## config.mk

```make
export PLATFORM = asap7
export DESIGN_NAME = phase_timer
export DESIGN_NICKNAME = d
export VERILOG_FILES = /design/src/rtl/phase_timer_pkg.sv /design/src/rtl/phase_timer.sv
export SDC_FILE = /design/constraint.sdc
export NUM_CORES = 1
export LEC_CHECK = 0
export ABC_CLOCK_PERIOD_IN_PS = 480
export BUFFER_PORTS_ARGS = -buffer_cell BUFx2_ASAP7_75t_R
export CORE_MARGIN = 1.2
export CORE_UTILIZATION = 42
export CORNER = WC
export DETAILED_ROUTE_END_ITERATION = 8
export HOLD_SLACK_MARGIN = 6.0
export MAX_ROUTING_LAYER = M5
export PLACE_DENSITY = 0.68
export SYNTH_ARGS = -nofsm -noshare
export SYNTH_HDL_FRONTEND = slang
export SYNTH_SLANG_ARGS = --single-unit
```

## constraint.sdc

```tcl
# times in ps, capacitances in fF
create_clock -name div_clk -period 480 [get_ports div_clk]
set_input_delay 96 -clock div_clk [delete_from_list [all_inputs] [get_ports div_clk]]
set_output_delay 96 -clock div_clk [all_outputs]
set_load 3 [all_outputs]
```

## src/rtl/phase_timer_pkg.sv

```systemverilog
// Shared definitions for the phase timer and the traffic controller:
// phase codes, timer state encoding and the phase-to-length selector.
package phase_timer_pkg;

    localparam logic [2:0] PH_IDLE       = 3'd0;
    localparam logic [2:0] PH_T1G_T2R    = 3'd1;
    localparam logic [2:0] PH_T1Y_T2R    = 3'd2;
    localparam logic [2:0] PH_T1R_T2R    = 3'd3;
    localparam logic [2:0] PH_T2G_T1R    = 3'd4;
    localparam logic [2:0] PH_T2Y_T1R    = 3'd5;
    localparam logic [2:0] PH_T2R_T1R    = 3'd6;
    localparam logic [2:0] PH_CHANGE_SEC = 3'd7;

    typedef enum logic [1:0] {
        ST_IDLE = 2'd0,
        ST_RUN  = 2'd1,
        ST_HOLD = 2'd2,
        ST_DONE = 2'd3
    } timer_state_t;

    typedef enum logic [1:0] {
        SEL_GREEN  = 2'd0,
        SEL_YELLOW = 2'd1,
        SEL_ALLRED = 2'd2,
        SEL_NONE   = 2'd3
    } len_sel_t;

    // Which configured duration a phase uses; SEL_NONE marks a code that
    // cannot be loaded into the timer.
    function automatic len_sel_t len_sel(input logic [2:0] phase);
        len_sel_t sel;
        case (phase)
            PH_T1G_T2R, PH_T2G_T1R: sel = SEL_GREEN;
            PH_T1Y_T2R, PH_T2Y_T1R: sel = SEL_YELLOW;
            PH_T1R_T2R, PH_T2R_T1R: sel = SEL_ALLRED;
            default:                sel = SEL_NONE;
        endcase
        return sel;
    endfunction

endpackage

```

## src/rtl/phase_timer.sv

```systemverilog
// Countdown timer for traffic-light phases on the 1 Hz divided clock:
// loads a phase duration, counts it down, pulses expire and counts full cycles.
module phase_timer
    import phase_timer_pkg::*;
#(
    parameter int CNT_W    = 4,
    parameter int CYC_W    = 8,
    parameter int WARN_SEC = 1
) (
    input  logic             div_clk,
    input  logic             rst,
    input  logic             start,
    input  logic [2:0]       phase_i,
    input  logic             pause,
    input  logic [CNT_W-1:0] rg_len,
    input  logic [CNT_W-1:0] y_len,
    input  logic [CNT_W-1:0] rr_len,
    output logic [CNT_W-1:0] sec_cnt,
    output logic             expire,
    output logic             busy,
    output logic             warn,
    output logic [2:0]       phase_o,
    output logic [CYC_W-1:0] cycle_cnt
);

    timer_state_t     state_reg, state_next;
    logic [CNT_W-1:0] sec_reg, sec_next;
    logic             expire_reg, expire_next;
    logic [2:0]       phase_reg, phase_next;
    logic [CYC_W-1:0] cycle_reg, cycle_next;

    len_sel_t         sel;
    logic [CNT_W-1:0] load_len;
    logic             valid_start;

    always_comb begin
        sel      = len_sel(phase_i);
        load_len = '0;
        case (sel)
            SEL_GREEN:  load_len = rg_len;
            SEL_YELLOW: load_len = y_len;
            SEL_ALLRED: load_len = rr_len;
            default:    load_len = '0;
        endcase
        valid_start = start && (sel != SEL_NONE);
    end

    always_ff @(posedge div_clk or negedge rst) begin
        if (!rst) begin
            state_reg  <= ST_IDLE;
            sec_reg    <= '0;
            expire_reg <= 1'b0;
            phase_reg  <= PH_IDLE;
            cycle_reg  <= '0;
        end else begin
            state_reg  <= state_next;
            sec_reg    <= sec_next;
            expire_reg <= expire_next;
            phase_reg  <= phase_next;
            cycle_reg  <= cycle_next;
        end
    end

    always_comb begin
        state_next  = state_reg;
        sec_next    = sec_reg;
        expire_next = 1'b0;
        phase_next  = phase_reg;
        cycle_next  = cycle_reg;

        if (valid_start) begin
            sec_next   = load_len;
            phase_next = phase_i;
            // A zero-length phase is over the moment it is loaded.
            if (load_len == '0) begin
                state_next  = ST_DONE;
                expire_next = 1'b1;
                if (phase_i == PH_T2R_T1R)
                    cycle_next = cycle_reg + CYC_W'(1);
            end else begin
                state_next = pause ? ST_HOLD : ST_RUN;
            end
        end else begin
            case (state_reg)
                ST_RUN: begin
                    if (pause) begin
                        state_next = ST_HOLD;
                    end else if (sec_reg > CNT_W'(1)) begin
                        sec_next = sec_reg - CNT_W'(1);
                    end else begin
                        sec_next    = '0;
                        expire_next = 1'b1;
                        state_next  = ST_DONE;
                        if (phase_reg == PH_T2R_T1R)
                            cycle_next = cycle_reg + CYC_W'(1);
                    end
                end
                // Leaving HOLD spends one edge without decrementing so the
                // interrupted second is counted in full.
                ST_HOLD: begin
                    if (!pause)
                        state_next = ST_RUN;
                end
                default: ;
            endcase
        end
    end

    assign sec_cnt   = sec_reg;
    assign expire    = expire_reg;
    assign phase_o   = phase_reg;
    assign cycle_cnt = cycle_reg;
    assign busy      = (state_reg == ST_RUN) || (state_reg == ST_HOLD);
    assign warn      = busy && (sec_reg >= CNT_W'(1)) && (sec_reg <= CNT_W'(WARN_SEC));

endmodule

```

==> metrics.md, run 1 <==
| Metric | Value |
|---|---|
| Result of the run | completed |
| Total number of yosys warnings | 1 |
| CP Launch Type | register |
| Share of the synthesized netlist area taken by xor and xnor gates | slightly above 7% |
| Synth area leader | DFFASRHQNx1 |
| Main combinational cell family by area after synthesis | compound AO/OA/AOI/OAI gates |
| I/O pin total | 37 |
| Count of max-cap constraint violations | 0 |
| Final Hold Fails | 0 |
| Final period utilization | about 90% |
| Adder-Cell Fraction of Synth Area | 0.717% |
| Leading cell types in the layout, fill and taps excluded | 61 x BUFx2, 24 x INVx1, 18 x DFFASRHQNx1, 18 x TIEHIx1 |
| Worst-path fanout max | 8 |
| Resize count post-CTS | 0 |
| Worst-path cell with the longest stage delay | DFFASRHQNx1 |
| Starting density of the core | 45.1% |
| Die Span Y | about 9 um |
| Endpoint of the most critical register-to-register path | cycle_cnt[7] |
| CP Data Required Time | ~520 ps |
| CTS buffer count | 3 |
| Area of placed instances | 24.6 um2 |
| Final net count | 236 |
| Commonest non-fill, non-tap cell in the layout | BUFx2 |
| Number of cells traversed by the worst register-to-register path | 6 |
| Ordered list of cells on the worst path | AND3x1, AND3x1, AND4x1, OAI22x1, OR5x1, XNOR2x1 |
| Category of the critical setup timing path | reg -> reg |
| Pin count of the biggest net entering global routing | 19 |
| Yosys top cell area share | 37.3% |
| Share of final-layout standard cells stronger than drive strength 1 | a little over two fifths |
| Simple-gate share of the synthesized area | about 22% |
| Synthesized instance count | 137 |
| Post-CTS setup buffer count | 0 |
| Setup Viol. Count Final | 0 |
| Number of placement rows | 23 |
| Die ar. | 81.0 um2 |
| Post-synthesis average cell area | 0.134 um2 |
| Tightest Hold Check Type | in -> async |
| Data arrival time of the critical path | 482 ps |
| Worst hold slack after final layout | 34.3 ps |
| Start of the worst register-to-register path | sec_cnt[2] |
| Clk_skew | 6.56 ps |
| Total routing resource utilization after global routing | 7.74% |
| Die width | 9 um |
| Area of the core | 40.6 um2 |
| Maximum frequency from static timing analysis | 2270 MHz |
| Crit path time final | approximately 440 ps |
| Vias in the first global route | 1,435 |
| Leading cell types by total area after synthesis | DFFASRHQNx1 37%, INVx1 5.7%, OAI21x1 5.1%, AO21x1 4.3%, NAND2x1 4.3% |
| Filler Cells Inserted | 243 |
| Skew-Pair Late Insertion Delay | roughly 67 ps |
| Proportion of synthesized chip area in sequential cells | between 30% and 40% |
| Max incr delay on CP | ~110 ps |
| Post-synthesis instance area | 18.3 um2 |
| PD cells | 4910 nW/um2 |
| Final Wtd Congestion | 0.574 |
| Clock root buffer | BUFx2 |
| R2r setup slk | 39 ps |
| Clock sinks | 18 |
| Vias after detailed routing | 1,454 |
| Average wire length per cell after detail routing | 1.38 um |
| Depth of the CTS H-tree | 1 |
| Top cell by count, worst path | AND3x1 |
| Drt initial violations | 11 |
| Leakage | 245 nW |
| Number of unique standard cell types used by synthesis | 31 |
| Post-Route Utilization | 61.5% |
| Synthesis-to-finish area growth | 36.4% |
| Flip-flop count of the largest register after layout | 8 |
| Drt first pass iters | 2 |
| Per-cell via count in the routed design | 5.55 |
| Final instance area | 25.0 um2 |
| Overall overflow remaining after global route | 0 |
| Global-route wire length before repair | 625 um |
| Remaining routing DRC violations | 0 |
| Clock tree from TritonCTS | built |
| Post-route antenna net violation count | 0 |
| Peak supply drop | about 1.5 mV |
| Number of I/O port buffers | 36 |
| Yosys reg bits | 18 |
| Crit. End Element | register |
| Maximum buffer depth of the clock tree | 2 |
| Detailed Route WL | 362 um |
| Setup repair after global routing missed its margin | false |
| Compound-cell area share of the yosys netlist | around a quarter |
| Final max-slew violation count | 0 |
| Max-slew headroom at the worst pin | 61.7% |
| Antenna fix cells | 0 |
| Slew @ Worst Pin | approximately 120 ps |
| Clock slew at reported path FFs | 49 ps |
| Launch point of the worst path | sec_cnt[2] |
| Post-DP HPWL | 310 um |
| Hold_buf cts | 0 |
how the worst max path moves through the flow:
stage,end,slack [ps],cells past startpoint
6_report,cycle_cnt[7],39,6
2_1_floorplan,cycle_cnt[7],-5,9
3_5_place_dp,cycle_cnt[7],-31,9
4_1_cts,cycle_cnt[7],40,6
3_3_place_gp,cycle_cnt[7],-24,9
5_1_grt,cycle_cnt[7],26,6
metal layers:
| metal | track usage [%] | vias to the layer above | share of wire [%] | routed length (um) |
|---|---|---|---|---|
| M7 | - | - | 0 | 0 |
| M6 | - | 0 | 0 | 0 |
| M4 | 1.24 | 26 | 6.6 | 24 |
| M2 | 13.6 | 766 | 39 | 141 |
| M3 | 11.1 | 65 | 46 | 166 |
| M5 | 3.29 | 0 | 8.0 | 29 |
| M1 | - | 597 | - | - |
metrics by stage:
stage,setup TNS (ps),instances,setup WS [ps],total power [W]
2_1_floorplan,-4.67,154,-4.67,0.0000848
3_3_place_gp,-89.7,258,-24.4,0.000102
3_5_place_dp,-130,258,-31.4,0.000103
4_1_cts,0,262,39.6,0.000124
5_1_grt,0,262,26.1,0.000129
6_report,0,262,39.0,0.000123
kinds of logic after synthesis:
logic type | after synthesis
AND/OR/NAND/NOR | 42
AO/OA/AOI/OAI | 38
buffers and inverters | 29
flip-flops | 18
XOR/XNOR | 8
adder cells (fa/ha/maj) | 1
other | 1
where the power goes:
group,switching (W),leakage (nW),total [W],internal (W)
sequential,0.00000750,43.3,0.0000464,0.0000389
clock,0.0000105,6.13,0.0000210,0.0000105
combinational,0.0000278,195,0.0000552,0.0000272
total,0.0000459,245,0.000123,0.0000766
area by class of cell:
type                            count  area [um2]  area share (%)
Multi-Input combinational cell     89        9.87            39.5
Inverter                           25        1.11            4.44
Tie cell                           18       0.787            3.15
Clock buffer                        4       0.394            1.58
Timing Repair Buffer               62        4.64            18.6
Tap cell                           46        1.34            5.37
Sequential cell                    18        6.82            27.3
cell usage after synthesis (all sizes together):
cell / n
DFFASRHQN: 18
OA222: 2
AO22: 1
OA21: 7
OR4: 3
AND2: 8
INV: 25
TIEHI: 1
NAND2: 9
OR3: 5
OAI22: 2
NOR3: 2
XNOR2: 7
XOR2: 1
AOI21: 6
OA211: 2
NOR2: 1
AND3: 9
AO21: 9
OR2: 1
OA31: 1
OAI21: 8
MAJ: 1
OR5: 1
BUF: 4
AND4: 3
critical path, delay by kind of cell, from the launching register on:
family	cells	cell delay, ps
AO/OA/AOI/OAI	1	42
XOR/XNOR	1	21
flip-flops	1	109
AND/OR/NAND/NOR	4	243
Power figures use the tool's default switching activity.
==> run 2: changes to the inputs <==
- CELL_PAD_IN_SITES_DETAIL_PLACEMENT: not set -> 2
- CELL_PAD_IN_SITES_GLOBAL_PLACEMENT: not set -> 2
- CORE_UTILIZATION: 42 -> 31
- PLACE_DENSITY: 0.68 -> 0.77
==> run 2 against run 1 <==
Critical endpoint is now cycle_cnt[2]. Sequential cell count unchanged. Critical path depth unchanged. Fmax increased by 0.13%. Register-to-register slack about the same. Cell count grew 3.1%. Clock power hardly changed. Combinational power up 2%. Sequential share of layout area down 0.24 points. Design area increased by 0.88%.
==> metrics.md, run 2 (synthesis gave the netlist of run 1 again) <==
| Metric | Value |
|---|---|
| Drt first pass iters | 4 (+2) |
| Die width | 10.1 um (+12%) |
| Relative contribution of the clock network to total power | 16.9% (-0.3 points) |
| Worst hold slack after final layout | 35.5 ps (+1.21 ps) |
| CP Data Required Time | 519 ps (-2 ps) |
| Sw power | 0.0000467 W (+1.9%) |
| Crit. End Element | register |
| Per-cell via count in the routed design | 5.56 (+0.17%) |
| Dpl ws | -28.9 ps (+2.49 ps) |
| Number of I/O port buffers | 36 (unchanged) |
| Global-route wire length before repair | 759 um (+21%) |
| Remaining routing DRC violations | 0 (unchanged) |
| Post-DP HPWL | 394 um (+27%) |
| R2r setup slk | 40 ps (about the same) |
| Pin count of the biggest net entering global routing | 19 (unchanged) |
| Post-CTS setup buffer count | 0 (unchanged) |
| Total chip power | 0.000123 W (+0.66%) |
| Maximum buffer depth of the clock tree | 2 (unchanged) |
| Worst-path fanout max | 7 (-1) |
| M2 wire length | 169 um (+20%) |
| Final period utilization | 91.8% (-0.12 points) |
| Average wire length per cell after detail routing | 1.67 um (+21%) |
| Clock sinks | 18 (unchanged) |
| CP Launch Type | register |
| Detailed Route WL | 451 um (+25%) |
| Setup Viol. Count Final | 0 (unchanged) |
| Peak supply drop | 1.10 mV (-27%) |
| Crit path time final | 440 ps (-0.555 ps) |
| Share of final-layout standard cells stronger than drive strength 1 | 44.0% (unchanged) |
| Clock tree from TritonCTS | built |
| Clock slew at reported path FFs | 48 ps (-2 ps) |
| Drt initial violations | 4 (-7) |
| Category of the critical setup timing path | reg -> reg |
| Filler Cells Inserted | 376 (+55%) |
| Clk_skew | 6.27 ps (-0.296 ps) |
| Die ar. | 102 um2 (+25%) |
| Depth of the CTS H-tree | 1 (unchanged) |
| Tightest Hold Check Type | in -> async |
| Total negative slack | 0 ps (unchanged) |
| Commonest non-fill, non-tap cell in the layout | BUFx2 |
| Overall overflow remaining after global route | 0 (unchanged) |
| Data arrival time of the critical path | 479 ps (-2 ps) |
| M3 Routed Length | 241 um (+45%) |
| I/O pin total | 37 (unchanged) |
| CTS buffer count | 3 (unchanged) |
| Min setup slack post-route | 39.6 ps (+0.555 ps) |
| Die Span Y | 10.1 um (+12%) |
| Vias after detailed routing | 1,501 (+3.2%) |
| Hold_buf cts | 0 (unchanged) |
| Final net count | 236 (unchanged) |
| Area of the core | 55.5 um2 (+37%) |
| Comb pwr share | 45.4% (+0.4 points) |
| Antenna fix cells | 0 (unchanged) |
| Post-route antenna net violation count | 0 (unchanged) |
| Fraction of power spent switching nets | 37.8% (+0.45 points) |
| Total routing resource utilization after global routing | 7.62% (-0.12 points) |
| Starting density of the core | 33.0% (-12 points) |
| PD cells | 4900 nW/um2 (-0.21%) |
| Result of the run | completed |
| Leakage | 245 nW (unchanged) |
| Flip-flop count of the largest register after layout | 8 (unchanged) |
| Leading cell types in the layout, fill and taps excluded | 62 x BUFx2, 24 x INVx1, 18 x DFFASRHQNx1, 18 x TIEHIx1 |
| Number of placement rows | 27 (+17%) |
| Relative contribution of sequential cells to total power | 37.7% (about the same) |
| Slew @ Worst Pin | 123 ps (+0.412 ps) |
| Vias in the first global route | 1,587 (+11%) |
| Synthesis-to-finish area growth | 37.6% |
| Count of max-cap constraint violations | 0 (unchanged) |
| Maximum frequency from static timing analysis | 2270 MHz (+0.13%) |
| Final Hold Fails | 0 (unchanged) |
| Post-Route Utilization | 45.4% (-16 points) |
| Final max-slew violation count | 0 (unchanged) |
| Clock root buffer | BUFx2 |
| Max-slew headroom at the worst pin | 61.6% (-0.13 points) |
| Resize count post-CTS | 0 (unchanged) |
| Setup repair after global routing missed its margin | false |
| Final Wtd Congestion | 0.628 (+9.6%) |
| Internal power | 0.0000765 W (about the same) |
| Skew-Pair Late Insertion Delay | 66 ps (about the same) |
| M4 WL | 18 um (-25%) |
==> run 2: layout make-up <==
| type | count | area [um2] | area share [%] |
|---|---|---|---|
| flip-flops and latches | 18 | 6.82 | 27.1 |
| repair buffers | 62 | 4.62 | 18.4 |
| tie cells | 18 | 0.787 | 3.13 |
| inverters | 25 | 1.11 | 4.40 |
| multi-input cells | 89 | 9.87 | 39.2 |
| clock buffers | 4 | 0.394 | 1.56 |
| well taps | 54 | 1.57 | 6.25 |
==> run 2: final timing paths <==
| path | depth (start not counted) | endpoint | startpoint |
|---|---|---|---|
| max | 6 | cycle_cnt[2] | sec_cnt[2] |
| min | 1 | sec_cnt[0] | rst |
| max in group asynchronous | 1 | phase_o[1] | rst |
| min reg2reg | 1 | phase_o[0] | phase_o[0] |
| min in group div_clk | 2 | state_reg[1] | pause |
| max reg2reg | 6 | cycle_cnt[2] | sec_cnt[2] |
==> run 2: layer usage <==
layer	track usage (%)	vias to the layer above	part of all wire (%)
M2	11.5	819	37
M7	-	-	0
M5	1.59	0	4.7
M4	1.57	23	4.0
M1	-	599	-
M3	13.5	60	53
M6	-	0	0
==> run 2: critical path: stages, from the launching register on <==
cell and delay (ps):
DFFASRHQNx1 110, AND3x1 59, AND3x1 48, AND4x1 51
OAI22x1 38, OR3x1 60, XNOR2x2 46
==> run 2: power groups by stage <==
stage | sequential (W) | combinational [W] | clock (W)
after global routing | 0.0000473 | 0.0000596 | 0.0000223
after global placement | 0.0000470 | 0.0000555 | 0
after floorplan | 0.0000466 | 0.0000382 | 0
after detailed placement | 0.0000474 | 0.0000567 | 0
after CTS | 0.0000465 | 0.0000569 | 0.0000214
final | 0.0000466 | 0.0000561 | 0.0000208
==> run 2: per-stage QoR <==
stage	cell area, um2	cells
floorplan	19.2	154
global placement	24.8	266
detailed placement	24.8	266
CTS	25.2	270
global route	25.2	270
finish	25.2	270
==> run 3: changes to the inputs <==
- GPL_TIMING_DRIVEN: not set -> 0
==> run 3 against run 2 <==
Count of clock-buffer cells in the layout unchanged. Wire length down 5.8%. Largest cell class unchanged. Combinational power down 3%. Global-route usage down 0.73 points. Total power down 0.58%. Sequential cell count unchanged. Hold slack worse by 2.9 ps.
==> metrics.md, run 3 (synthesis gave the netlist of run 1 again) <==
| Metric | Value |
|---|---|
| Setup repair after global routing missed its margin | false |
| Crit. End Element | register |
| Final max-slew violation count | 0 (unchanged) |
| Max incr delay on CP | 84 ps (-26 ps) |
| Antenna fix cells | 0 (unchanged) |
| Count of max-cap constraint violations | 0 (unchanged) |
| Share of final-layout standard cells stronger than drive strength 1 | 39.4% (-4.6 points) |
| Worst-path cell with the longest stage delay | OR5x1 |
| Post-route antenna net violation count | 0 (unchanged) |
| Maximum buffer depth of the clock tree | 2 (unchanged) |
| Commonest non-fill, non-tap cell in the layout | BUFx2 |
| Flip-flop count of the largest register after layout | 8 (unchanged) |
| Synthesis-to-finish area growth | 31.5% |
| Pin count of the biggest net entering global routing | 19 (unchanged) |
| Skew-Pair Late Insertion Delay | 68 ps (+2 ps) |
| Depth of the CTS H-tree | 1 (unchanged) |
| Clock slew at reported path FFs | 51 ps (+3 ps) |
| Min setup slack post-route | 16.1 ps (-23.5 ps) |
| Total negative slack | 0 ps (unchanged) |
| Top cell by count, worst path | BUFx2 |
| Slew @ Worst Pin | 125 ps (+2.60 ps) |
| Clock sinks | 18 (unchanged) |
| Number of I/O port buffers | 35 (-2.8%) |
| Die Span Y | 10.1 um (unchanged) |
| FF+latch area | 6.82 um2 (unchanged) |
| Number of placement rows | 27 (unchanged) |
| Maximum frequency from static timing analysis | 2160 MHz (-5.1%) |
| PD cells | 5100 nW/um2 (+4.1%) |
| Final period utilization | 96.7% (+4.9 points) |
| Detailed Route WL | 425 um (-5.8%) |
| Peak supply drop | 0.923 mV (-16%) |
| Tightest Hold Check Type | in -> async |
| Category of the critical setup timing path | in -> reg |
| Start of the worst register-to-register path | state_reg[0] |
| Vias after detailed routing | 1,450 (-3.4%) |
| Area of the core | 55.5 um2 (unchanged) |
| Overall overflow remaining after global route | 0 (unchanged) |
| Global-route wire length before repair | 694 um (-8.6%) |
| Die ar. | 102 um2 (unchanged) |
| Remaining routing DRC violations | 0 (unchanged) |
| Clock root buffer | BUFx2 |
| Final Hold Fails | 0 (unchanged) |
| Worst-path fanout max | 10 (+3) |
| Setup Viol. Count Final | 0 (unchanged) |
| Launch point of the worst path | phase_i[2] |
| Leading cell types in the layout, fill and taps excluded | 44 x BUFx2, 24 x INVx1, 18 x DFFASRHQNx1, 18 x TIEHIx1 |
| Vias in the first global route | 1,443 (-9.1%) |
| CTS buffer count | 3 (unchanged) |
| Max-slew headroom at the worst pin | 60.8% (-0.81 points) |
| Dpl ws | -69.8 ps (-40.9 ps) |
| Final Wtd Congestion | 0.602 (-4.3%) |
| Number of cells in the finished layout apart from fillers | 252 (-6.7%) |
| CP Data Required Time | 521 ps (+2 ps) |
| Final net count | 218 (-7.6%) |
| Filler Cells Inserted | 391 (+4.0%) |
| Die width | 10.1 um (unchanged) |
| Data arrival time of the critical path | 505 ps (+26 ps) |
| Result of the run | completed |
| I/O pin total | 37 (unchanged) |
| Total routing resource utilization after global routing | 6.89% (-0.73 points) |
| Drt initial violations | 5 (+1) |
| CP Launch Type | input port |
| Worst hold slack after final layout | 32.6 ps (-2.93 ps) |
| Drt first pass iters | 3 (-1) |
| Post-Route Utilization | 43.3% (-2.0 points) |
| Clk_skew | 5.27 ps (-0.991 ps) |
| Starting density of the core | 33.0% (unchanged) |
| Ordered list of cells on the worst path | BUFx2, BUFx2, INVx2, NAND2x1, OA222x2, AND4x1, OAI22x1, OR5x1, XNOR2x1 |
| Leakage | 230 nW (-6.3%) |
| Crit path time final | 464 ps (+23.5 ps) |
| Per-cell via count in the routed design | 5.75 (+3.5%) |
| Number of placed instances, taps included | 243 (-8.6%) |
| Clock tree from TritonCTS | built |
| Average wire length per cell after detail routing | 1.69 um (+0.97%) |
| Post-DP HPWL | 349 um (-11%) |
| Combined area of the multi-input logic cells | 9.89 um2 (+0.15%) |
run 3: cell count changes in the layout (fill, tap and decap cells not counted):
cell     delta
BUFx2      -18
AND3x1      -1
AND3x2      +1
BUFx12f     +1
BUFx3       -1
run 3: where the power goes:
part	leakage, nW	internal [W]	switching, W	total (W)
registers	43.3	0.0000389	0.00000773	0.0000466
clock network	6.13	0.0000105	0.0000114	0.0000219
logic	180	0.0000261	0.0000279	0.0000542
total	230	0.0000754	0.0000471	0.000123
run 3: critical path: cells and delay by family:
kind                   cells  cell delay, ps
XOR/XNOR                   1              21
AND/OR/NAND/NOR            3             171
buffers and inverters      3             114
AO/OA/AOI/OAI              2             101
run 3: final cells by class:
class                           instances  area share [%]
Buffer                                  4            2.36
Clock buffer                            4            1.64
Inverter                               25            4.61
Multi-Input combinational cell         89            41.1
Sequential cell                        18            28.4
Tap cell                               54            6.55
Tie cell                               18            3.27
Timing Repair Buffer                   40            12.1
run 3: stage by stage:
stage | power [W] | cell area (um2)
2_1_floorplan | 0.0000848 | 19.2
3_3_place_gp | 0.0000994 | 23.3
3_5_place_dp | 0.000101 | 23.3
4_1_cts | 0.000123 | 23.8
5_1_grt | 0.000128 | 24.1
6_report | 0.000123 | 24.1
run 3: layer usage:
layer  global-route usage (%)  wire (um)  vias to the layer above
M1                          -          -                      562
M2                       11.7        167                      787
M5                       1.88         23                        0
M3                       10.7        209                       78
M6                          -          0                        0
M7                          -          0                        -
M4                       1.37         24                       23
run 3: what timing repair did:
action / in CTS / in global routing
gates cloned: 0 / 0
pin swaps: 0 / 1
setup buffers: 1 / 4
hold buffers: 0 / 0
gates resized for setup: 0 / 1
setup endpoints to repair: 3 / 2
run 3: final timing paths:
kind                           endpoint  slack (ps)  cells past startpoint
max in group asynchronous    sec_cnt[2]         411                      1
min in group div_clk       state_reg[1]          59                      2
setup / recovery           cycle_cnt[7]          16                      9
setup reg to reg           cycle_cnt[7]          35                      7
hold reg to reg              phase_o[1]          88                      1
hold / removal               sec_cnt[1]          33                      1
